This run uses the IHP SG13G2 PDK with a modified .lib file. The gates' delay, capacitance and power values were changed, so the results differ from those of the original IHP SG13G2. The other PDK files (.lef, .gds, wire RC) are unchanged.

$ cat src/rtl/div_unit.sv
// Multi-cycle radix-2 restoring divider for DIV/DIVU.
// Produces {remainder, quotient} with signed/unsigned modes, divide-by-zero flag and flush.
module div_unit #(
  parameter int WIDTH = 32,
  parameter int CNT_W = 6
) (
  input  logic               clk,
  input  logic               rst,
  input  logic               start_i,
  input  logic               annul_i,
  input  logic               signed_div_i,
  input  logic [WIDTH-1:0]   opdata1_i,
  input  logic [WIDTH-1:0]   opdata2_i,
  output logic [2*WIDTH-1:0] result_o,
  output logic               ready_o,
  output logic               busy_o,
  output logic               div_by_zero_o,
  output logic [1:0]         dbg_state
);

  // Handshake: an op is accepted on a rising edge in IDLE with start_i=1 and annul_i=0;
  // ready_o then stays high in END while start_i is held, and start_i=0 returns to IDLE.
  typedef enum logic [1:0] {S_IDLE, S_DIVZERO, S_ON, S_END} state_t;

  localparam logic [CNT_W-1:0] LAST = CNT_W'(WIDTH);

  state_t             state_q, state_d;
  logic [CNT_W-1:0]   cnt_q;
  logic [WIDTH-1:0]   quo_q, rem_q, dsr_q;
  logic               neg_quo_q, neg_rem_q;

  logic               accept;
  logic               op1_neg, op2_neg;
  logic [WIDTH-1:0]   abs1, abs2;
  logic [WIDTH:0]     shifted, trial;
  logic               take;
  logic [WIDTH-1:0]   rem_next, quo_next, quo_fix, rem_fix;

  logic [2*WIDTH-1:0] result_d;
  logic               ready_d, busy_d, dbz_d;

  assign accept  = (state_q == S_IDLE) && start_i && !annul_i;
  assign op1_neg = signed_div_i && opdata1_i[WIDTH-1];
  assign op2_neg = signed_div_i && opdata2_i[WIDTH-1];
  assign abs1    = op1_neg ? -opdata1_i : opdata1_i;
  assign abs2    = op2_neg ? -opdata2_i : opdata2_i;

  // The quotient register starts out holding the dividend and shifts its bits into
  // the partial remainder while quotient bits fill in from the bottom.
  assign shifted  = {rem_q, quo_q[WIDTH-1]};
  assign trial    = shifted - {1'b0, dsr_q};
  assign take     = !trial[WIDTH];
  assign rem_next = take ? trial[WIDTH-1:0] : shifted[WIDTH-1:0];
  assign quo_next = {quo_q[WIDTH-2:0], take};

  assign quo_fix  = neg_quo_q ? -quo_q : quo_q;
  assign rem_fix  = neg_rem_q ? -rem_q : rem_q;

  assign dbg_state = state_q;

  always_ff @(posedge clk) begin
    if (rst) begin
      state_q       <= S_IDLE;
      cnt_q         <= '0;
      quo_q         <= '0;
      rem_q         <= '0;
      dsr_q         <= '0;
      neg_quo_q     <= 1'b0;
      neg_rem_q     <= 1'b0;
      result_o      <= '0;
      ready_o       <= 1'b0;
      busy_o        <= 1'b0;
      div_by_zero_o <= 1'b0;
    end else begin
      state_q       <= state_d;
      result_o      <= result_d;
      ready_o       <= ready_d;
      busy_o        <= busy_d;
      div_by_zero_o <= dbz_d;
      if (accept) begin
        quo_q     <= abs1;
        dsr_q     <= abs2;
        rem_q     <= '0;
        cnt_q     <= '0;
        neg_quo_q <= op1_neg ^ op2_neg;
        neg_rem_q <= op1_neg;
      end else if (state_q == S_ON && cnt_q != LAST) begin
        rem_q <= rem_next;
        quo_q <= quo_next;
        cnt_q <= cnt_q + CNT_W'(1);
      end
    end
  end

  always_comb begin
    state_d = state_q;
    case (state_q)
      S_IDLE:    if (accept) state_d = (opdata2_i == '0) ? S_DIVZERO : S_ON;
      S_DIVZERO: state_d = annul_i ? S_IDLE : S_END;
      S_ON: begin
        if (annul_i)            state_d = S_IDLE;
        else if (cnt_q == LAST) state_d = S_END;
      end
      S_END:     state_d = (annul_i || !start_i) ? S_IDLE : S_END;
      default:   state_d = S_IDLE;
    endcase
  end

  always_comb begin
    result_d = result_o;
    ready_d  = ready_o;
    dbz_d    = div_by_zero_o;
    busy_d   = (state_d == S_DIVZERO) || (state_d == S_ON);
    if (state_d == S_IDLE) begin
      result_d = '0;
      ready_d  = 1'b0;
      dbz_d    = 1'b0;
    end else if (state_q == S_DIVZERO && state_d == S_END) begin
      result_d = '0;
      ready_d  = 1'b1;
      dbz_d    = 1'b1;
    end else if (state_q == S_ON && state_d == S_END) begin
      result_d = {rem_fix, quo_fix};
      ready_d  = 1'b1;
      dbz_d    = 1'b0;
    end
  end

endmodule

$ cat config.mk
export PLATFORM = ihp-sg13g2
export DESIGN_NAME = div_unit
export DESIGN_NICKNAME = d
export VERILOG_FILES = /design/src/rtl/div_unit.sv
export SDC_FILE = /design/constraint.sdc
export NUM_CORES = 1
export LEC_CHECK = 0
export BUFFER_PORTS_ARGS = -buffer_cell sg13g2_buf_2
export CAP_MARGIN = 20
export CORE_UTILIZATION = 50
export DETAILED_ROUTE_END_ITERATION = 16
export LIB_FILES = /design/modified/sg13g2_stdcell_typ_1p20V_25C.lib
export PLACE_DENSITY = 0.81
export REMOVE_ABC_BUFFERS = 1
export SYNTH_ARGS = -nofsm -noshare
export SYNTH_HDL_FRONTEND = slang
export SYNTH_SLANG_ARGS = --single-unit
$ cat constraint.sdc
create_clock -name clk -period 3.5 [get_ports clk]
set_input_delay 0.175 -clock clk [delete_from_list [all_inputs] [get_ports clk]]
set_output_delay 0.175 -clock clk [all_outputs]
set_load 0.02 [all_outputs]
$ cat ihp-sg13g2_excerpts/config.mk
# From ihp-sg13g2/config.mk (excerpt)
# The design's config.mk overrides what is set with ?=.
export DONT_USE_CELLS += \
sg13g2_lgcp_1 \
sg13g2_sighold \
sg13g2_slgcp_1 \
sg13g2_dfrbp_2
export IO_PLACER_V ?= Metal2
export IO_PLACER_H ?= Metal3
export MIN_ROUTING_LAYER    ?= Metal2
export MAX_ROUTING_LAYER    ?= Metal5
$ cat ihp-sg13g2_excerpts/tech.lef
# From ihp-sg13g2/lef/sg13g2_tech.lef (excerpt)
LAYER Metal2
  TYPE ROUTING ;
  DIRECTION VERTICAL ;
  PITCH 0.48 ;
  WIDTH 0.20 ;
END Metal2
LAYER Metal3
  TYPE ROUTING ;
  DIRECTION HORIZONTAL ;
  PITCH 0.42 ;
  WIDTH 0.20 ;
END Metal3
LAYER Metal4
  TYPE ROUTING ;
  DIRECTION VERTICAL ;
  PITCH 0.48 ;
  WIDTH 0.20 ;
END Metal4
LAYER Metal5
  TYPE ROUTING ;
  DIRECTION HORIZONTAL ;
  PITCH 0.42 ;
  WIDTH 0.20 ;
END Metal5
# From ihp-sg13g2/lef/sg13g2_stdcell.lef (excerpt)
SITE CoreSite
  CLASS CORE ;
  SIZE 0.48 BY 3.78 ;
END CoreSite
$ cat ihp-sg13g2_excerpts/setRC.tcl
# From ihp-sg13g2/setRC.tcl (excerpt)
# kohm/um and pF/um, for estimates until the routed wires are extracted.
set_layer_rc -layer Metal2 -resistance 2.53519E-03 -capacitance 1.69121E-04
set_layer_rc -layer Metal3 -resistance 1.54329E-03 -capacitance 1.82832E-04
set_layer_rc -layer Metal4 -resistance 6.31424E-04 -capacitance 1.66454E-04
set_layer_rc -layer Metal5 -resistance 6.84051E-04 -capacitance 8.57431E-05
set_wire_rc -signal -resistance 2.07259E-03 -capacitance 1.73072E-04
set_wire_rc -clock -resistance 2.48603E-03 -capacitance 1.44812E-04
$ cat ihp-sg13g2_excerpts/modified/cells.lib
/* modified .lib (not the original values) */
/* An excerpt, not the whole library; the values are the modified ones that the flow read. Cells:
   for some kinds of gate, the type with the most instances after synthesis of run 1. It also covers
   part of the worst setup path after synthesis of run 1. Delay tables are given for some arcs of
   that path, cut to the rows and columns near its slews and loads. Where several tables fit an
   arc's edges, the slowest sets its delay; tables that set no delay on this path are left out.
   Further tables are examples, with their first few index points only. Everything else is left out.
   */
/* /design/modified/sg13g2_stdcell_typ_1p20V_25C.lib (modified) */
library (sg13g2_stdcell_typ_1p20V_25C) {
  delay_model : table_lookup;
  capacitive_load_unit (1,pf);
  leakage_power_unit : "1pW";
  time_unit : "1ns";
  voltage_unit : "1V";
  input_threshold_pct_fall : 50;
  input_threshold_pct_rise : 50;
  nom_voltage : 1.2;
  output_threshold_pct_fall : 50;
  output_threshold_pct_rise : 50;
  slew_lower_threshold_pct_fall : 20;
  slew_lower_threshold_pct_rise : 20;
  slew_upper_threshold_pct_fall : 80;
  slew_upper_threshold_pct_rise : 80;
  power_lut_template (POWER_7x7ds1) {
    variable_1 : input_transition_time;
    variable_2 : total_output_net_capacitance;
  }
  lu_table_template (TIMING_DELAY_7x7ds1) {
    variable_1 : input_net_transition;
    variable_2 : total_output_net_capacitance;
  }
  power_lut_template (passive_POWER_7x1ds1) {
    variable_1 : input_transition_time;
  }
  cell (sg13g2_a21oi_1) {
    area : 9.072;
    cell_leakage_power : 162.557;
    pin (Y) {
      direction : "output";
      function : "!((A1*A2)+B1)";
      max_capacitance : 0.3;
      timing () {
        related_pin : "A1";
        timing_sense : negative_unate;
        timing_type : combinational;
        cell_rise (TIMING_DELAY_7x7ds1) {
          index_1 ("0.0186, 0.0966, 0.174");
          index_2 ("0.001, 0.0234, 0.039");
          values ( \
            "0.0422192, 0.160833, 0.241862", \
            "0.065383, 0.190046, 0.271457", \
            "0.0780629, 0.214607, 0.297054" \
          );
        }
      }
    }
    pin (A1) {
      direction : "input";
      capacitance : 0.00319476;
    }
    pin (A2) {
      direction : "input";
      capacitance : 0.00323246;
    }
    pin (B1) {
      direction : "input";
      capacitance : 0.00305099;
    }
  }
  cell (sg13g2_and2_1) {
    area : 9.072;
    cell_leakage_power : 188.526;
    pin (X) {
      direction : "output";
      function : "(A*B)";
      max_capacitance : 0.3;
      timing () {
        related_pin : "A";
        timing_sense : positive_unate;
        timing_type : combinational;
        cell_rise (TIMING_DELAY_7x7ds1) {
          index_1 ("0.0186, 0.0966");
          index_2 ("0.001, 0.0234, 0.039");
          values ( \
            "0.0682864, 0.139134, 0.184149", \
            "0.101442, 0.173292, 0.218228" \
          );
        }
      }
    }
    pin (A) {
      direction : "input";
      capacitance : 0.0021866;
    }
    pin (B) {
      direction : "input";
      capacitance : 0.00218106;
    }
  }
  cell (sg13g2_buf_1) {
    area : 7.2576;
    cell_leakage_power : 166.579;
    pin (X) {
      direction : "output";
      function : "A";
      max_capacitance : 0.3;
    }
    pin (A) {
      direction : "input";
      capacitance : 0.00199178;
    }
  }
  cell (sg13g2_buf_4) {
    area : 14.5152;
    pin (X) {
      direction : "output";
      function : "A";
      max_capacitance : 1.2;
      timing () {
        related_pin : "A";
        timing_sense : positive_unate;
        timing_type : combinational;
        cell_fall (TIMING_DELAY_7x7ds1) {
          index_1 ("0.0186, 0.0966, 0.174");
          index_2 ("0.001, 0.0936");
          values ( \
            "0.063069, 0.127912", \
            "0.100844, 0.166706", \
            "0.12577, 0.193739" \
          );
        }
      }
    }
    pin (A) {
      direction : "input";
      capacitance : 0.00325789;
    }
  }
  cell (sg13g2_dfrbpq_1) {
    area : 48.9888;
    cell_leakage_power : 1092.5;
    pin (Q) {
      direction : "output";
      function : "IQ";
      max_capacitance : 0.3;
      timing () {
        related_pin : "CLK";
        timing_sense : non_unate;
        timing_type : rising_edge;
        cell_fall (TIMING_DELAY_7x7ds1) {
          index_1 ("0.0186, 0.0966");
          index_2 ("0.001, 0.0234, 0.039");
          values ( \
            "0.112628, 0.152656, 0.177924", \
            "0.140083, 0.180203, 0.20557" \
          );
        }
      }
    }
    pin (CLK) {
      direction : "input";
      capacitance : 0.00271429;
      internal_power () {
        rise_power (passive_POWER_7x1ds1) {
          index_1 ("0.0186, 0.0966, 0.174");
          values ( \
            "0.012041, 0.0116199, 0.0116487" \
          );
        }
      }
    }
    pin (D) {
      direction : "input";
      capacitance : 0.00139123;
    }
    pin (RESET_B) {
      direction : "input";
      capacitance : 0.00498493;
    }
    ff (IQ,IQN) {
      clear : "RESET_B'";
      clocked_on : "CLK";
      next_state : "D";
    }
  }
  cell (sg13g2_inv_1) {
    area : 5.4432;
    cell_leakage_power : 103.325;
    pin (Y) {
      direction : "output";
      function : "!(A)";
      max_capacitance : 0.3;
      timing () {
        related_pin : "A";
        timing_sense : negative_unate;
        timing_type : combinational;
        cell_rise (TIMING_DELAY_7x7ds1) {
          index_1 ("0.0186, 0.0966");
          index_2 ("0.001, 0.0234");
          values ( \
            "0.0228268, 0.0942356", \
            "0.0442151, 0.141391" \
          );
        }
      }
    }
    pin (A) {
      direction : "input";
      capacitance : 0.00246601;
    }
  }
  cell (sg13g2_mux2_1) {
    area : 18.144;
    cell_leakage_power : 514.849;
    pin (X) {
      direction : "output";
      function : "(!S*A0)+(S*A1)";
      max_capacitance : 0.3;
      timing () {
        related_pin : "A0";
        timing_sense : positive_unate;
        timing_type : combinational;
        cell_rise (TIMING_DELAY_7x7ds1) {
          index_1 ("0.0186, 0.0966");
          index_2 ("0.001, 0.0234, 0.039");
          values ( \
            "0.0660981, 0.125182, 0.16232", \
            "0.0958103, 0.155173, 0.192392" \
          );
        }
      }
    }
    pin (A0) {
      direction : "input";
      capacitance : 0.00289177;
    }
    pin (A1) {
      direction : "input";
      capacitance : 0.00299999;
    }
    pin (S) {
      direction : "input";
      capacitance : 0.00525232;
    }
  }
  cell (sg13g2_nand2_1) {
    area : 7.2576;
    cell_leakage_power : 84.4954;
    pin (Y) {
      direction : "output";
      function : "!(A*B)";
      max_capacitance : 0.3;
    }
    pin (A) {
      direction : "input";
      capacitance : 0.00265506;
    }
    pin (B) {
      direction : "input";
      capacitance : 0.00273987;
    }
  }
  cell (sg13g2_nand4_1) {
    area : 10.8864;
    pin (Y) {
      direction : "output";
      function : "!(A*B*C*D)";
      max_capacitance : 0.3;
      timing () {
        related_pin : "D";
        timing_sense : negative_unate;
        timing_type : combinational;
        cell_fall (TIMING_DELAY_7x7ds1) {
          index_1 ("0.0966, 0.174, 0.3294");
          index_2 ("0.001, 0.0234");
          values ( \
            "0.071804, 0.19139", \
            "0.08349, 0.206868", \
            "0.100643, 0.23365" \
          );
        }
      }
    }
    pin (A) {
      direction : "input";
      capacitance : 0.00264135;
    }
    pin (B) {
      direction : "input";
      capacitance : 0.00276951;
    }
    pin (C) {
      direction : "input";
      capacitance : 0.00278674;
    }
    pin (D) {
      direction : "input";
      capacitance : 0.00275939;
    }
  }
  cell (sg13g2_nor2_1) {
    area : 7.2576;
    cell_leakage_power : 91.2159;
    pin (Y) {
      direction : "output";
      function : "!(A+B)";
      max_capacitance : 0.3;
      timing () {
        related_pin : "B";
        timing_sense : negative_unate;
        timing_type : combinational;
        cell_fall (TIMING_DELAY_7x7ds1) {
          index_1 ("0.0186, 0.0966");
          index_2 ("0.001, 0.0234");
          values ( \
            "0.0252295, 0.0848017", \
            "0.049676, 0.137748" \
          );
        }
      }
      internal_power () {
        related_pin : "B";
        rise_power (POWER_7x7ds1) {
          index_1 ("0.0186, 0.0966, 0.174");
          index_2 ("0.001, 0.0234, 0.039");
          values ( \
            "0.00360701, 0.00428166, 0.00428571", \
            "0.00347231, 0.00387265, 0.00393001", \
            "0.00372113, 0.00383694, 0.00386768" \
          );
        }
      }
    }
    pin (A) {
      direction : "input";
      capacitance : 0.00310149;
    }
    pin (B) {
      direction : "input";
      capacitance : 0.00297744;
    }
  }
  cell (sg13g2_o21ai_1) {
    area : 9.072;
    cell_leakage_power : 246.948;
    pin (Y) {
      direction : "output";
      function : "!((A1+A2)*B1)";
      max_capacitance : 0.3;
      timing () {
        related_pin : "A2";
        timing_sense : negative_unate;
        timing_type : combinational;
        cell_rise (TIMING_DELAY_7x7ds1) {
          index_1 ("0.0186, 0.0966");
          index_2 ("0.001, 0.0234, 0.039");
          values ( \
            "0.0608232, 0.225019, 0.336685", \
            "0.0914133, 0.262072, 0.374105" \
          );
        }
      }
    }
    pin (A1) {
      direction : "input";
      capacitance : 0.00387728;
    }
    pin (A2) {
      direction : "input";
      capacitance : 0.00384169;
    }
    pin (B1) {
      direction : "input";
      capacitance : 0.00369107;
    }
  }
  cell (sg13g2_or2_1) {
    area : 9.072;
    cell_leakage_power : 217.152;
    pin (X) {
      direction : "output";
      function : "(A+B)";
      max_capacitance : 0.3;
    }
    pin (A) {
      direction : "input";
      capacitance : 0.00251812;
    }
    pin (B) {
      direction : "input";
      capacitance : 0.00234306;
    }
  }
  cell (sg13g2_or4_1) {
    area : 14.5152;
    pin (X) {
      direction : "output";
      function : "(A+B+C+D)";
      max_capacitance : 0.3;
      timing () {
        related_pin : "C";
        timing_sense : positive_unate;
        timing_type : combinational;
        cell_fall (TIMING_DELAY_7x7ds1) {
          index_1 ("0.0186, 0.0966");
          index_2 ("0.001, 0.0234, 0.039");
          values ( \
            "0.20946, 0.318625, 0.371287", \
            "0.24175, 0.35172, 0.404168" \
          );
        }
      }
    }
    pin (A) {
      direction : "input";
      capacitance : 0.00263961;
    }
    pin (B) {
      direction : "input";
      capacitance : 0.00254709;
    }
    pin (C) {
      direction : "input";
      capacitance : 0.00251368;
    }
    pin (D) {
      direction : "input";
      capacitance : 0.00242994;
    }
  }
  cell (sg13g2_tiehi) {
    area : 7.2576;
    cell_leakage_power : 69.0987;
    pin (L_HI) {
      direction : "output";
      function : "1";
    }
  }
  cell (sg13g2_xnor2_1) {
    area : 14.5152;
    cell_leakage_power : 229.825;
    pin (Y) {
      direction : "output";
      function : "!(A^B)";
      max_capacitance : 0.3;
      timing () {
        related_pin : "B";
        timing_sense : positive_unate;
        timing_type : combinational;
        when : "A";
        cell_rise (TIMING_DELAY_7x7ds1) {
          index_1 ("0.0186, 0.0966, 0.174");
          index_2 ("0.001, 0.0234");
          values ( \
            "0.0517346, 0.102521", \
            "0.0762516, 0.128183", \
            "0.092476, 0.145087" \
          );
        }
      }
      internal_power () {
        related_pin : "B";
        rise_power (POWER_7x7ds1) {
          index_1 ("0.0186, 0.0966, 0.174");
          index_2 ("0.001, 0.0234, 0.039");
          values ( \
            "0.00922741, 0.00918906, 0.00897971", \
            "0.00883627, 0.00901914, 0.0089747", \
            "0.00884274, 0.00903531, 0.00897152" \
          );
        }
      }
    }
    pin (A) {
      direction : "input";
      capacitance : 0.00674615;
    }
    pin (B) {
      direction : "input";
      capacitance : 0.00610597;
    }
  }
}
Results with the modified .lib:
Word-level counts from Yosys, hierarchy flattened
Cells that the tools add are included.
- $add $sub $neg: 6
- eq/ne operators: 8
- multiplexer cells: 18
- bitwise logic cells: 1
- reductions and logical operators: 20
- operators by type and width (operator ; number):
    $mux 32 ; 7
    $neg 32->32 ; 4
    $sub 33x32->33 ; 1
    $logic_not 32->1 ; 1
    $mux 2 ; 6
    $eq 2x2->1 const B ; 4
    $pmux 2 s4 ; 1
    $logic_and 1x1->1 ; 7
    $add 6x1->6 const B ; 1
    $eq 6x6->1 const B ; 1
    $ne 6x6->1 const B ; 1
    $eq 2x1->1 const B ; 2
    $logic_not 2->1 ; 2
    $mux 1 ; 4
    $reduce_bool 2->1 ; 2
    $reduce_or 2->1 ; 2
    $logic_not 1->1 ; 3
    $reduce_or 3->1 ; 1
    $logic_or 1x1->1 ; 2
    $xor 1x1->1 ; 1
- register bits after elaboration: 173
- output and inout bits: 69

Logic depth before layout (Yosys ltp)
Gate-level depths: netlist of run 1.
- depth after elaboration: 9
- gate-level depth with buffers: 17
- mapped depth without buffers: 13

Worst setup path before layout of run 1
Ideal clock, no wire load.
- path type: register -> register
- from: register quo_q[0]
- to: register result_o[31]
- library setup time: 0.094 ns
- arrival: 2.242 ns
- required time: 3.406 ns
- path slack: 1.164 ns
- stages on the path, launching flop included: 16
- path buffers: 2
- period minus slack after synthesis: 2.336 ns
- path through: dfrbpq_1 > buf_4 > or4_1 > buf_2 > or4_1 > nor4_2 > nand4_1 > nor4_2 > nand4_1 > or4_1 > or3_1 > or2_1 > o21ai_1 > xnor2_1 > nor2_1 > nor3_2
- longest elaborated chain between the ends: 2
- RTL lines (item ; RTL line ; text):
    start: declaration ; 29 ; logic [WIDTH-1:0] quo_q, rem_q, dsr_q;
    start signal: assignment ; 81 ; quo_q <= abs1;
    start signal: assignment ; 89 ; quo_q <= quo_next;
    $neg 32->32 ; 56 ; assign quo_fix = neg_quo_q ? -quo_q : quo_q;
    $mux 32 ; 56 ;
    end signal: assignment ; 76 ; result_o <= result_d;
    end: declaration ; 14 ; output logic [2*WIDTH-1:0] result_o,
Every way passes these cells.
A chain may end at the register's enable or synchronous reset.

Worst setup path after layout of run 1
- from: register rem_q[3]
- to: register rem_q[12]
- longest elaborated chain between the ends: 2
- RTL lines (item ; RTL line ; text):
    start: declaration ; 29 ;
    start signal: assignment ; 88 ; rem_q <= rem_next;
    $sub 33x32->33 ; 51 ; assign trial = shifted - {1'b0, dsr_q};
    $mux 32 ; 53 ; assign rem_next = take ? trial[WIDTH-1:0] : shifted[WIDTH-1:0];
Every way passes these cells.

Use of the excerpt's cells after synthesis of run 1
- cells by type (cell type ; number ; area (um^2)):
    nor2_1 ; 236 ; 1712.8
    dfrbpq_1 ; 173 ; 8475.1
    a21oi_1 ; 146 ; 1324.5
    buf_1 ; 142 ; 1030.6
    xnor2_1 ; 141 ; 2046.6
    nand2_1 ; 121 ; 878.2
    o21ai_1 ; 119 ; 1079.6
    inv_1 ; 57 ; 310.3
    or2_1 ; 23 ; 208.7
    nand4_1 ; 15 ; 163.3
    and2_1 ; 14 ; 127.0
    or4_1 ; 12 ; 174.2
    mux2_1 ; 5 ; 90.7
    buf_4 ; 5 ; 72.6
    tiehi ; 1 ; 7.3
    other types (18) ; 357 ; 3879.6
    total ; 1567 ; 21580.9

Worst setup path after synthesis of run 1, arc by arc
Ideal clock, no wire load.
- path type: register -> register
- launch clock arrival: 0.0000 ns
- arcs (cell type ; timing arc ; edges ; input slew (ns) ; load capacitance (pF) ; arc delay (ns)):
    dfrbpq_1 ; CLK -> Q ; rise -> fall ; 0.0000 ; 0.0031 ; 0.1099
    buf_4 ; A -> X ; fall -> fall ; 0.0150 ; 0.0207 ; 0.0751
    or4_1 ; A -> X ; fall -> fall ; 0.0309 ; 0.0023 ; 0.2462
    buf_2 ; A -> X ; fall -> fall ; 0.0501 ; 0.0115 ; 0.0908
    or4_1 ; D -> X ; fall -> fall ; 0.0322 ; 0.0104 ; 0.2287
    nor4_2 ; D -> Y ; fall -> rise ; 0.0827 ; 0.0088 ; 0.1490
    nand4_1 ; D -> Y ; rise -> fall ; 0.1611 ; 0.0104 ; 0.1329
    nor4_2 ; D -> Y ; fall -> rise ; 0.1018 ; 0.0121 ; 0.1787
    nand4_1 ; C -> Y ; rise -> fall ; 0.1935 ; 0.0074 ; 0.1195
    or4_1 ; C -> X ; fall -> fall ; 0.0858 ; 0.0086 ; 0.2746
    or3_1 ; C -> X ; fall -> fall ; 0.0756 ; 0.0049 ; 0.1849
    or2_1 ; B -> X ; fall -> fall ; 0.0509 ; 0.0063 ; 0.1443
    o21ai_1 ; A2 -> Y ; fall -> rise ; 0.0477 ; 0.0061 ; 0.1104
    xnor2_1 ; B -> Y ; rise -> rise ; 0.1040 ; 0.0030 ; 0.0826
    nor2_1 ; B -> Y ; rise -> fall ; 0.0527 ; 0.0055 ; 0.0504
    nor3_2 ; C -> Y ; fall -> rise ; 0.0444 ; 0.0014 ; 0.0641
- arrival: 2.2421 ns
- required time: 3.4062 ns
- path slack: 1.1641 ns

Results with the modified .lib:
==> summary.md, run 1 <==
| Metric | Value |
|---|---|
| Status | `finished, violations left` |
| Violated checks | `max-fanout violations` |
| Core Region | `0.0423 sq mm` |
| # port buffers | `~140` |
| Rel. slew slack | `between 70% and 80%` |
| Clock buffer count from CTS | `just under 50` |
| R2R cell count | `15` |
| Worst Hold Slack | `about 25 ps` |
| Vias in the first global route | `~11,000` |
| Synthesized area | `about 0.022 sq mm` |
| Tightest Pin Transition | `747 ps` |
| I/O pins | `approximately 140` |
| R2r setup slk | `roughly 540 ps` |
| Final worst-path cycle share | `approximately 85%` |
| Leakage power | `around 1500 nW` |
| Share of layout cells above drive strength 1 | `between 10% and 20%` |
| Final Max Tran Viols | `0` |
| First-pass GRT wire length | `between 70 and 80 mm` |
| Tap cells | `0` |
| HPWL after detailed placement | `between 30 and 40 mm` |
| Power after layout | `just under 7 mW` |
| Via count | `roughly 11,000` |
| Area delta synth->final | `16.9%` |
| HP Class | `input pin to flop` |
| Initial DRC count | `684` |
| Synthesis-stage register bit count | `173` |
| Largest net degree at the start of global routing | `17` |
| Starting density of the core | `about half` |
| Worst Skew | `a little under 10 ps` |
| Initial antenna violation count | `0` |
| Grt total ovfl | `0` |
| CTS clk-pin slew, worst paths | `30 ps` |
| Post-CTS sizing | `0` |
| Reg-to-Reg Start | `rem_q[3]` |
| Crit path max fanout | `8` |
| RSZ-0062 raised after global routing | `false` |
| Clk buf depth | `3` |
| FMAX | `338 MHz` |
| Setup crit end kind | `flop` |
| Inserted Diodes | `0` |
| Hold path depth | `3` |
| Die height | `between 200 and 250 um` |
| Min-delay src | `opdata2_i[28]` |
| CTS tree | `built` |
| DP Area | `roughly 0.024 sq mm` |
| TNS Setup | `0 ps` |
| Skew-Pair Late Insertion Delay | `between 300 and 400 ps` |
| Sequential cell area fraction in the yosys report | `39.3%` |
| CP required | `roughly 3800 ps` |
| Final Setup Violations | `0` |
| MaxCap Viol Count | `0` |
| Max-fanout violation count | `1` |
| Syn avg cell area | `about 14 sq um` |
| Yosys warns | `1` |
| Max VDD drop | `roughly 6.2 mV` |
| Fill cell count | `about 2,300` |
| Post-Synthesis Cells | `1,567` |
| Final Hold Violating Endpoints | `0` |
| Routability cong. | `0.519` |
| Routed wire length | `44.8 mm` |
| Pwr/cell area | `around 280 mW/mm^2` |
| Setup Crit Path Kind | `flop to flop` |
| Post-CTS Setup Bufs | `0` |
| Worst reg2reg endpoint | `rem_q[12]` |
| CTS Root Cell | `buf_8` |
| Startpoint class of the critical path | `flop` |
| Die extent in x | `243 um` |
| Top FF cell, synth | `dfrbpq_1` |
| Die area | `a little under 0.06 sq mm` |
| CP Data Arrival Time | `between 3000 and 4000 ps` |
| Core Util, Final | `a little under 60%` |
| Gr usage total | `between 10% and 20%` |
| Post-route ant nets | `0` |
| Per-cell routed wire length | `around 24 um` |
| # DRC | `0` |
| # rows | `54` |
| H-tree Lvls | `5` |
| Yosys cell types | `33` |
| Hold path endpoint | `dsr_q[28]` |
| Final net count | `around 1,900` |
| Drt first pass iters | `5` |
| Sink Count | `about 170` |
| Finished Cell Area | `0.0252 sq mm` |
| Crit path time final | `~3000 ps` |
| Vias/cell | `~6` |
cells in the mapped netlist, types with 12 or more instances:
cell type  count  area, sq um
or4_1         12          174
xnor2_1      141         2050
a22oi_1       36          391
nand4_1       15          163
nor4_1        17          185
o21ai_1      119         1080
or2_1         23          209
a221oi_1      15          218
nor2_1       236         1710
nand2_1      121          878
inv_1         57          310
nand2b_1      39          354
buf_1        142         1030
a21oi_1      146         1320
buf_2         16          145
nor2b_1       38          345
nand3_1       22          200
nor3_1        94          853
xor2_1        37          537
dfrbpq_1     173         8480
and2_1        14          127
routing by layer:
layer / GRT usage [%] / share of wire (%) / wire length, um / up-vias
Metal1: - / - / - / 5800
Metal2: 24.4 / 51 / 22700 / 5009
Metal4: 0.133 / 3.5 / 1590 / 9
Metal5: 0 / 0.17 / 76 / -
Metal3: 16.5 / 45 / 20400 / 346
per-stage QoR:
stage                     worst slack, ps  instances
after floorplan                      -675       1576
after global placement                730       1824
after detailed placement              607       1824
after CTS                             604       1887
after global routing                  272       1887
final                                 542       1887
layout make-up:
| cell class | count | area [sq um] | share of cell area [%] |
|---|---|---|---|
| clock buffers | 49 | 1500 | 5.96 |
| inverters | 57 | 310 | 1.23 |
| clock inverters | 13 | 70.8 | 0.280 |
| flip-flops and latches | 173 | 8480 | 33.6 |
| repair buffers | 249 | 2080 | 8.25 |
| tie cells | 173 | 1260 | 4.97 |
| multi-input cells | 1173 | 11500 | 45.7 |
worst max-delay path: stages, from the launching register on:
cell	delay (ps)
dfrbpq_1	190
nor2b_1	140
or2_1	170
nor4_2	180
or4_1	190
a21oi_1	120
nor4_2	340
o21ai_1	280
a221oi_1	240
nor3_2	120
mux2_1	190
buf_1	210
buf_1	210
a21oi_1	110
xnor2_1	90
a21oi_1	70
flip-flops by register name, summed over array words and instances, names as in the netlist:
register / cells
result_o: 64
busy_o: 1
rem_q: 32
cnt_q: 6
quo_q: 32
div_by_zero_o: 1
neg_quo_q: 1
dsr_q: 32
ready_o: 1
neg_rem_q: 1
dbg_state: 2
layout by cell type, fill, tap and decap left out, types with 2 or more instances in the layout:
cell type and n:
nand4_1 15, nand2_1 121, nor2b_2 2, a221oi_1 15
nand3b_1 6, a22oi_1 36, nand3_1 22, or2_1 23
o21ai_1 119, mux2_1 5, buf_1 108, nor2_1 236
nor4_2 10, nor3_2 2, nor2b_1 38, and3_1 3
nand2b_1 39, nor4_1 17, or4_1 12, buf_16 16
xor2_1 37, tiehi 173, dfrbpq_1 173, inv_1 70
buf_8 33, a21o_1 8, xnor2_1 141, and4_1 4
buf_2 138, and2_1 14, or3_1 7, a21oi_1 146
nor3_1 94, buf_4 2
report_power, final:
part           switching, mW  internal, mW
Sequential            0.0646          3.01
Combinational          0.465         0.429
Clock                  0.630          2.35
Total                   1.16          5.79
kinds of logic after synthesis:
group | synth area share [%]
other | 0.0336
buffers and inverters | 7.22
and+or+nand+nor | 26.7
muxes | 0.420
AOI/OAI and AO/OA | 14.4
xor gates and xnor gates | 12.0
DFF | 39.3
worst max path at each step:
| stage | start | cells past startpoint | slack, ps | end |
|---|---|---|---|---|
| finish | rem_q[3] | 15 | 540 | rem_q[12] |
| global route | rem_q[3] | 15 | 270 | rem_q[12] |
| CTS | rem_q[3] | 15 | 600 | rem_q[12] |
| detailed placement | rem_q[3] | 15 | 610 | rem_q[12] |
| global placement | rem_q[3] | 15 | 730 | rem_q[9] |
| floorplan | dbg_state[0] | 7 | -670 | quo_q[25] |
timing repair:
| action | 4_1_cts | 5_1_grt |
|---|---|---|
| hold buffers | 1 | 0 |
| hold endpoints to repair | 1 | 0 |
| endpoints found under the setup margin | 0 | 0 |
Note: power is estimated with default switching activity, not from simulation.
==> run 2, diff against run 1 <==
--- a/config.mk
+++ b/config.mk
@@ -5,12 +5,13 @@
 export SDC_FILE = /design/constraint.sdc
 export NUM_CORES = 1
 export LEC_CHECK = 0
+export ABC_AREA = 1
 export BUFFER_PORTS_ARGS = -buffer_cell sg13g2_buf_2
 export CAP_MARGIN = 20
 export CORE_UTILIZATION = 50
 export DETAILED_ROUTE_END_ITERATION = 16
 export LIB_FILES = /design/modified/sg13g2_stdcell_typ_1p20V_25C.lib
-export PLACE_DENSITY = 0.81
+export PLACE_DENSITY = 0.8
 export REMOVE_ABC_BUFFERS = 1
 export SYNTH_ARGS = -nofsm -noshare
 export SYNTH_HDL_FRONTEND = slang
==> constraint.sdc (replaced) <==
create_clock -name clk -period 2.84 [get_ports clk]
set_input_delay 0.142 -clock clk [delete_from_list [all_inputs] [get_ports clk]]
set_output_delay 0.142 -clock clk [all_outputs]
set_load 0.02 [all_outputs]
Results with the modified .lib:
==> summary.md, run 2 <==
| Metric | Value |
|---|---|
| Status | `finished, violations left` |
| Violated checks | `max-fanout violations` |
| Most frequent cells in the layout | `nand2_1, inv_1, nand3_1, o21ai_1` |
| Tightest Pin Transition | `263 ps` |
| Final net count | `2,562` |
| R2r setup slk | `between 400 and 500 ps` |
| Die extent in x | `~260 um` |
| Die area | `0.0684 sq mm` |
| Inserted Diodes | `0` |
| Top FF cell, synth | `dfrbpq_1` |
| Crit path max fanout | `8` |
| Post-Synthesis Cells | `approximately 2,100` |
| Yosys cell types | `29` |
| Clk buf depth | `3` |
| Post-CTS Setup Bufs | `0` |
| Synthesized area | `roughly 0.026 sq mm` |
| Starting density of the core | `approximately half` |
| H-tree Lvls | `5` |
| Die height | `between 200 and 300 um` |
| Placed Cells | `about 2,400` |
| Mux contribution to synthesized area | `0%` |
| Final Max Tran Viols | `0` |
| Routability cong. | `around 0.5` |
| Gr usage total | `9.88%` |
| HPWL after detailed placement | `41.2 mm` |
| Grt total ovfl | `0` |
| Sink Count | `173` |
| Largest family of logic cells by synthesized area | `simple AND/OR/NAND/NOR gates` |
| Compound-Gate Fraction of Synth Area | `under 10%` |
| Tap cells | `0` |
| Area delta synth->final | `11.9%` |
| Routed wire length | `51.6 mm` |
| Core Util, Final | `between 50% and 60%` |
| Clock buffer count from CTS | `around 50` |
| # port buffers | `between 100 and 150` |
| Share of layout cells above drive strength 1 | `about 17%` |
| MaxCap Viol Count | `0` |
| Most frequent CP cell | `nand2_2` |
| Setup crit end kind | `flop` |
| Final worst-path cycle share | `a little over four fifths` |
| Biggest register | `result_o` |
| Most Used Layer, Global Route | `Metal2` |
| Simple-gate share of the synthesized area | `a little under a third` |
| Grt Metal4 use | `less than 1%` |
| Pwr/cell area | `285 mW/mm^2` |
| HP Class | `input pin to flop` |
| Final Hold Violating Endpoints | `0` |
| # DRC | `0` |
| Setup Crit Path Kind | `input pin to flop` |
| Initial antenna violation count | `0` |
| XOR/XNOR share of the synthesized area | `4.19%` |
| Max-fanout violation count | `1` |
| Crit path time final | `between 2000 and 2500 ps` |
| FMAX | `approximately 410 MHz` |
| Reg-to-Reg Start | `rem_q[0]` |
| Most frequent cell after synthesis | `nand2_1` |
| CP required | `just over 3000 ps` |
| Per-cell routed wire length | `approximately 20 um` |
| Fill cell count | `2,939` |
| CTS clk-pin slew, worst paths | `~30 ps` |
| First-pass GRT wire length | `slightly above 80 mm` |
| GR Util Metal2 | `between 20% and 30%` |
| Leakage power | `between 1500 and 2000 nW` |
| CP Data Arrival Time | `2690 ps` |
| Max VDD drop | `14.0 mV` |
| Synth top area cells | `dfrbpq_1, nand2_1, nand3_1` |
| Critical path's slowest cell | `buf_1` |
| Worst Skew | `7.26 ps` |
| Drt first pass iters | `4` |
| Metal3 usage | `between 10% and 20%` |
| Area share of the largest cell type after synthesis | `about a third` |
| CTS Root Cell | `buf_8` |
| Commonest non-fill, non-tap cell in the layout | `nand2_1` |
| Final Setup Violations | `0` |
| Vias/cell | `between 5 and 6` |
| R2R cell count | `41` |
| Vias in the first global route | `between 10,000 and 15,000` |
| I/O pins | `~140` |
| CTS tree | `built` |
| Post-synth top area cell | `dfrbpq_1` |
| Synthesis-stage register bit count | `between 150 and 200` |
| Yosys warns | `1` |
| Largest net degree at the start of global routing | `17` |
| Via count | `approximately 13,000` |
| RSZ-0062 raised after global routing | `false` |
| Slowest stage delay, CP | `160 ps` |
| Min-delay src | `opdata1_i[30]` |
| Core Region | `approximately 0.050 sq mm` |
| Syn avg cell area | `between 10 and 15 sq um` |
| Rel. slew slack | `89.5%` |
| Worst reg2reg endpoint | `rem_q[13]` |
| Hold path depth | `6` |
| Max reg flops | `64` |
| Post-route ant nets | `0` |
| Top cells by count, synth | `nand2_1, inv_1, nand3_1, o21ai_1, dfrbpq_1` |
| # rows | `between 50 and 60` |
| Hold path endpoint | `quo_q[30]` |
| Non-Filler Instances | `about 2,500` |
| Initial DRC count | `approximately 800` |
| Skew-Pair Late Insertion Delay | `about 360 ps` |
| Sequential cell area fraction in the yosys report | `between 30% and 40%` |
| Startpoint class of the critical path | `input pin` |
run 2: cell types whose count changed after synthesis, moves of 38 or more:
cell,before,now
a21oi_1,146,28
buf_1,142,72
inv_1,57,351
inv_2,0,104
inv_4,0,62
nand2_1,121,516
nand2_2,0,67
nand3_1,22,312
nor2_1,236,8
nor2b_1,38,0
nor3_1,94,2
o21ai_1,119,212
xnor2_1,141,71
run 2: report_power, final:
| part | switching [mW] | internal (mW) |
|---|---|---|
| clock | 0.785 | 2.90 |
| sequential | 0.0297 | 3.69 |
| combinational | 0.433 | 0.359 |
run 2: metrics by stage:
step / setup WS (ps) / total power, mW / instance area [sq um] / hold slack, ps / setup TNS [ps]
after floorplan: -1300 / 4.26 / 24500 / 213 / -87500
after global placement: 205 / 4.47 / 26700 / 238 / 0
after detailed placement: 96.9 / 4.49 / 26700 / 243 / 0
after CTS: 438 / 8.20 / 28700 / 0.269 / 0
after global routing: 149 / 8.42 / 28700 / 3.88 / 0
final: 427 / 8.19 / 28700 / 17.6 / 0
run 2: cells by family (layout without fill, tap and decap cells):
| logic type | Yosys count | count (layout) |
|---|---|---|
| xor+xnor | 74 | 74 |
| flops | 173 | 173 |
| buf+inv | 678 | 871 |
| compound gates | 261 | 261 |
| other cells | 1 | 173 |
| simple gates | 952 | 952 |
run 2: worst max path at each step:
stage                     slack, ps           end          from
after CTS                       440     rem_q[13]      rem_q[0]
after global routing            150     rem_q[17]      rem_q[0]
after detailed placement        100   result_o[9]  opdata2_i[1]
after floorplan               -1300  result_o[15]      cnt_q[0]
after global placement          210   result_o[6]  opdata2_i[1]
final                           430   result_o[6]  opdata2_i[1]
run 2: final cells by class:
type | count | area, sq um | share of cell area, %
Tie cell | 173 | 1260 | 4.38
Timing Repair Buffer | 287 | 2590 | 9.03
Clock buffer | 49 | 1500 | 5.24
Multi-Input combinational cell | 1287 | 11400 | 39.6
Clock inverter | 13 | 70.8 | 0.247
Sequential cell | 173 | 8480 | 29.5
Inverter | 522 | 3430 | 12.0
run 2: timing repair:
action / in CTS / in global routing
resized for setup: 0 / 0
endpoints found under the hold margin: 22 / 1
hold buffers: 23 / 1
setup endpoints to repair: 0 / 0
run 2: worst max-delay path, delay by kind of cell:
kind	cells	cell delay (ps)
buffers and inverters	23	1070
and+or+nand+nor	24	1500
run 2: per-layer routing:
layer   routed length, um  vias to the layer above
Metal2              27100                     5781
Metal3              21300                      439
Metal4               3220                        0
Metal5                  0                        -
Metal1                  -                     7116
==> run 3, diff against run 2 <==
--- a/config.mk
+++ b/config.mk
@@ -5,13 +5,13 @@
 export SDC_FILE = /design/constraint.sdc
 export NUM_CORES = 1
 export LEC_CHECK = 0
-export ABC_AREA = 1
+export ABC_AREA = 0
 export BUFFER_PORTS_ARGS = -buffer_cell sg13g2_buf_2
 export CAP_MARGIN = 20
 export CORE_UTILIZATION = 50
 export DETAILED_ROUTE_END_ITERATION = 16
 export LIB_FILES = /design/modified/sg13g2_stdcell_typ_1p20V_25C.lib
-export PLACE_DENSITY = 0.8
+export PLACE_DENSITY = 0.81
 export REMOVE_ABC_BUFFERS = 1
 export SYNTH_ARGS = -nofsm -noshare
 export SYNTH_HDL_FRONTEND = slang
==> constraint.sdc (replaced) <==
create_clock -name clk -period 2.5 [get_ports clk]
set_input_delay 0.125 -clock clk [delete_from_list [all_inputs] [get_ports clk]]
set_output_delay 0.125 -clock clk [all_outputs]
set_load 0.02 [all_outputs]
Results with the modified .lib:
==> summary.md, run 3 (same netlist as run 1, synthesis figures left out) <==
| Metric | Value |
|---|---|
| I/O pins | `around 140` |
| R2r setup slk | `-80 ps` |
| Worst path depth | `23` |
| Max reg flops | `64` |
| Post-route ant nets | `0` |
| Vias in the first global route | `~11,000` |
| CTS Root Cell | `buf_8` |
| Leakage power | `approximately 1500 nW` |
| HPWL after detailed placement | `between 30 and 40 mm` |
| Final Setup Violations | `2` |
| Initial DRC count | `about 660` |
| Final Max Tran Viols | `0` |
| Final Hold Violating Endpoints | `0` |
| Die height | `between 200 and 250 um` |
| Setup Crit Path Kind | `flop to flop` |
| # rows | `54` |
| Initial antenna violation count | `0` |
| Reg-to-Reg Start | `quo_q[2]` |
| Pwr/cell area | `about 380 mW/mm^2` |
| Buf+Inv Stages, Crit Path | `15` |
| DRT Metal2 WL | `around 24 mm` |
| Clk buf depth | `3` |
| Largest net degree at the start of global routing | `17` |
| Worst reg2reg endpoint | `result_o[12]` |
| Rel. slew slack | `between 80 and 90%` |
| Inserted Diodes | `0` |
| Worst Hold Slack | `between 20 and 30 ps` |
| Tightest Pin Transition | `approximately 460 ps` |
| HP Class | `input pin to flop` |
| Setup crit end kind | `flop` |
| Routability cong. | `0.527` |
| Status | `finished, violations left` |
| Die area | `around 0.06 sq mm` |
| DP Area | `approximately 0.024 sq mm` |
| Max VDD drop | `around 8.3 mV` |
| Tap cells | `0` |
| R2R cell count | `23` |
| Worst slack, placed | `between 30 and 40 ps` |
| Routed wire length | `47.5 mm` |
| Via count | `approximately 12,000` |
| # DRC | `0` |
| Biggest register | `result_o` |
| Fill cell count | `about 2,200` |
| Metal3 wire len | `roughly 21 mm` |
| Starting density of the core | `approximately 50%` |
| Setup crit start | `quo_q[2]` |
| Crit path to | `result_o[12]` |
| Core Region | `0.0423 sq mm` |
| Slowest stage delay, CP | `300 ps` |
| Startpoint class of the critical path | `flop` |
| Commonest non-fill, non-tap cell in the layout | `nor2_1` |
| CTS tree | `built` |
| MaxCap Viol Count | `0` |
| Sink Count | `173` |
| CP required | `about 2800 ps` |
| Post-route setup slack | `-75.1 ps` |
| Drt first pass iters | `4` |
| Most frequent cells in the layout | `nor2_1, tiehi, buf_1, dfrbpq_1` |
| Area delta synth->final | `22.3%` |
| FMAX | `roughly 390 MHz` |
| Per-cell routed wire length | `23.9 um` |
| CTS clk-pin slew, worst paths | `about 30 ps` |
| Most frequent CP cell | `buf_1` |
| Final net count | `~2,000` |
| Crit-path leading delay family | `buffers and inverters` |
| Crit path time final | `about 2600 ps` |
| Gr usage total | `a little over 10%` |
| First-pass GRT wire length | `between 70 and 80 mm` |
| Skew-Pair Late Insertion Delay | `360 ps` |
| Max-fanout violation count | `1` |
| TNS Setup | `-77.9 ps` |
| Crit path max fanout | `5` |
| Metal4 Routed Length | `about 2.3 mm` |
| Vias/cell | `5.89` |
| CP Data Arrival Time | `2830 ps` |
| Share of layout cells above drive strength 1 | `roughly 12%` |
| RSZ-0062 raised after global routing | `true` |
| Worst Skew | `~6.6 ps` |
| Grt total ovfl | `0` |
| Violated checks | `max-fanout violations, negative setup slack` |
| Critical-path cell list | `or4_1, or4_1, nor4_2, buf_1, buf_1, buf_1, buf_1, buf_1, buf_1, buf_1, buf_1, buf_1, buf_1, buf_1, buf_1, buf_1, buf_1, buf_2, nand2_1, o21ai_1, xnor2_1, nor2_2, nor3_2` |
| Clock buffer count from CTS | `between 40 and 50` |
| Die extent in x | `about 240 um` |
| # port buffers | `137` |
| Finished Cell Area | `between 0.02 and 0.03 sq mm` |
| H-tree Lvls | `5` |
| Final worst-path cycle share | `103%` |
| Critical path's slowest cell | `or4_1` |
==> run 3: layout make-up <==
| cell class | count | area, sq um | area share (%) |
|---|---|---|---|
| clock buffer | 49 | 1500 | 5.70 |
| sequential | 173 | 8480 | 32.1 |
| timing repair buffer | 352 | 3150 | 11.9 |
| clock inverter | 13 | 70.8 | 0.268 |
| inverter | 57 | 312 | 1.18 |
| tie | 173 | 1260 | 4.76 |
| multi-input combinational | 1173 | 11600 | 44.0 |
==> run 3: where the power goes <==
| group | total [mW] | switching, mW | internal [mW] |
|---|---|---|---|
| combinational | 1.50 | 0.717 | 0.784 |
| clock | 4.18 | 0.888 | 3.29 |
| sequential | 4.30 | 0.0865 | 4.21 |
| total | 9.98 | 1.69 | 8.28 |
==> run 3: worst register-to-register path, stage delays in order, from the launching register on <==
cell and delay [ps]:
dfrbpq_2 150, or4_1 300, or4_1 270, nor4_2 210, buf_1 110, buf_1 70, buf_1 80, buf_1 70
buf_1 70, buf_1 80, buf_1 70, buf_1 60, buf_1 60, buf_1 70, buf_1 70, buf_1 70
buf_1 60, buf_1 70, buf_2 80, nand2_1 60, o21ai_1 130, xnor2_1 100, nor2_2 60, nor3_2 100
==> run 3: worst min-delay path by stage <==
| stage | start | endpoint | slack (ps) | depth (start not counted) |
|---|---|---|---|---|
| after floorplan | rst | dsr_q[0] | 170 | 1 |
| after global placement | result_o[0] | result_o[0] | 210 | 2 |
| after detailed placement | result_o[32] | result_o[32] | 210 | 2 |
| after CTS | opdata2_i[3] | dsr_q[3] | 4 | 4 |
| after global routing | opdata2_i[3] | dsr_q[3] | 10 | 4 |
| final | opdata2_i[3] | dsr_q[3] | 30 | 4 |
==> run 3: stage by stage <==
stage	std cells	power (mW)	util (%)
finish	1990	9.98	62.4
global route	1990	10.2	62.4
CTS	1949	9.85	61.4
detailed placement	1858	5.64	56.6
global placement	1858	5.59	56.6
floorplan	1576	5.23	-
==> run 3: timing repair <==
action,CTS,global route
setup buffers,1,42
endpoints found under the hold margin,28,0
resized for setup,1,19
setup endpoints to repair,4,35
pin swaps,3,32
gates cloned,0,0
hold buffers,28,0
==> run 3: metal layers <==
layer	share of wire, %	up-vias	track usage, %
Metal1	-	6012	-
Metal2	51	5272	25.4
Metal3	44	429	16.5
Metal4	4.8	0	0.0889
Metal5	0	-	0
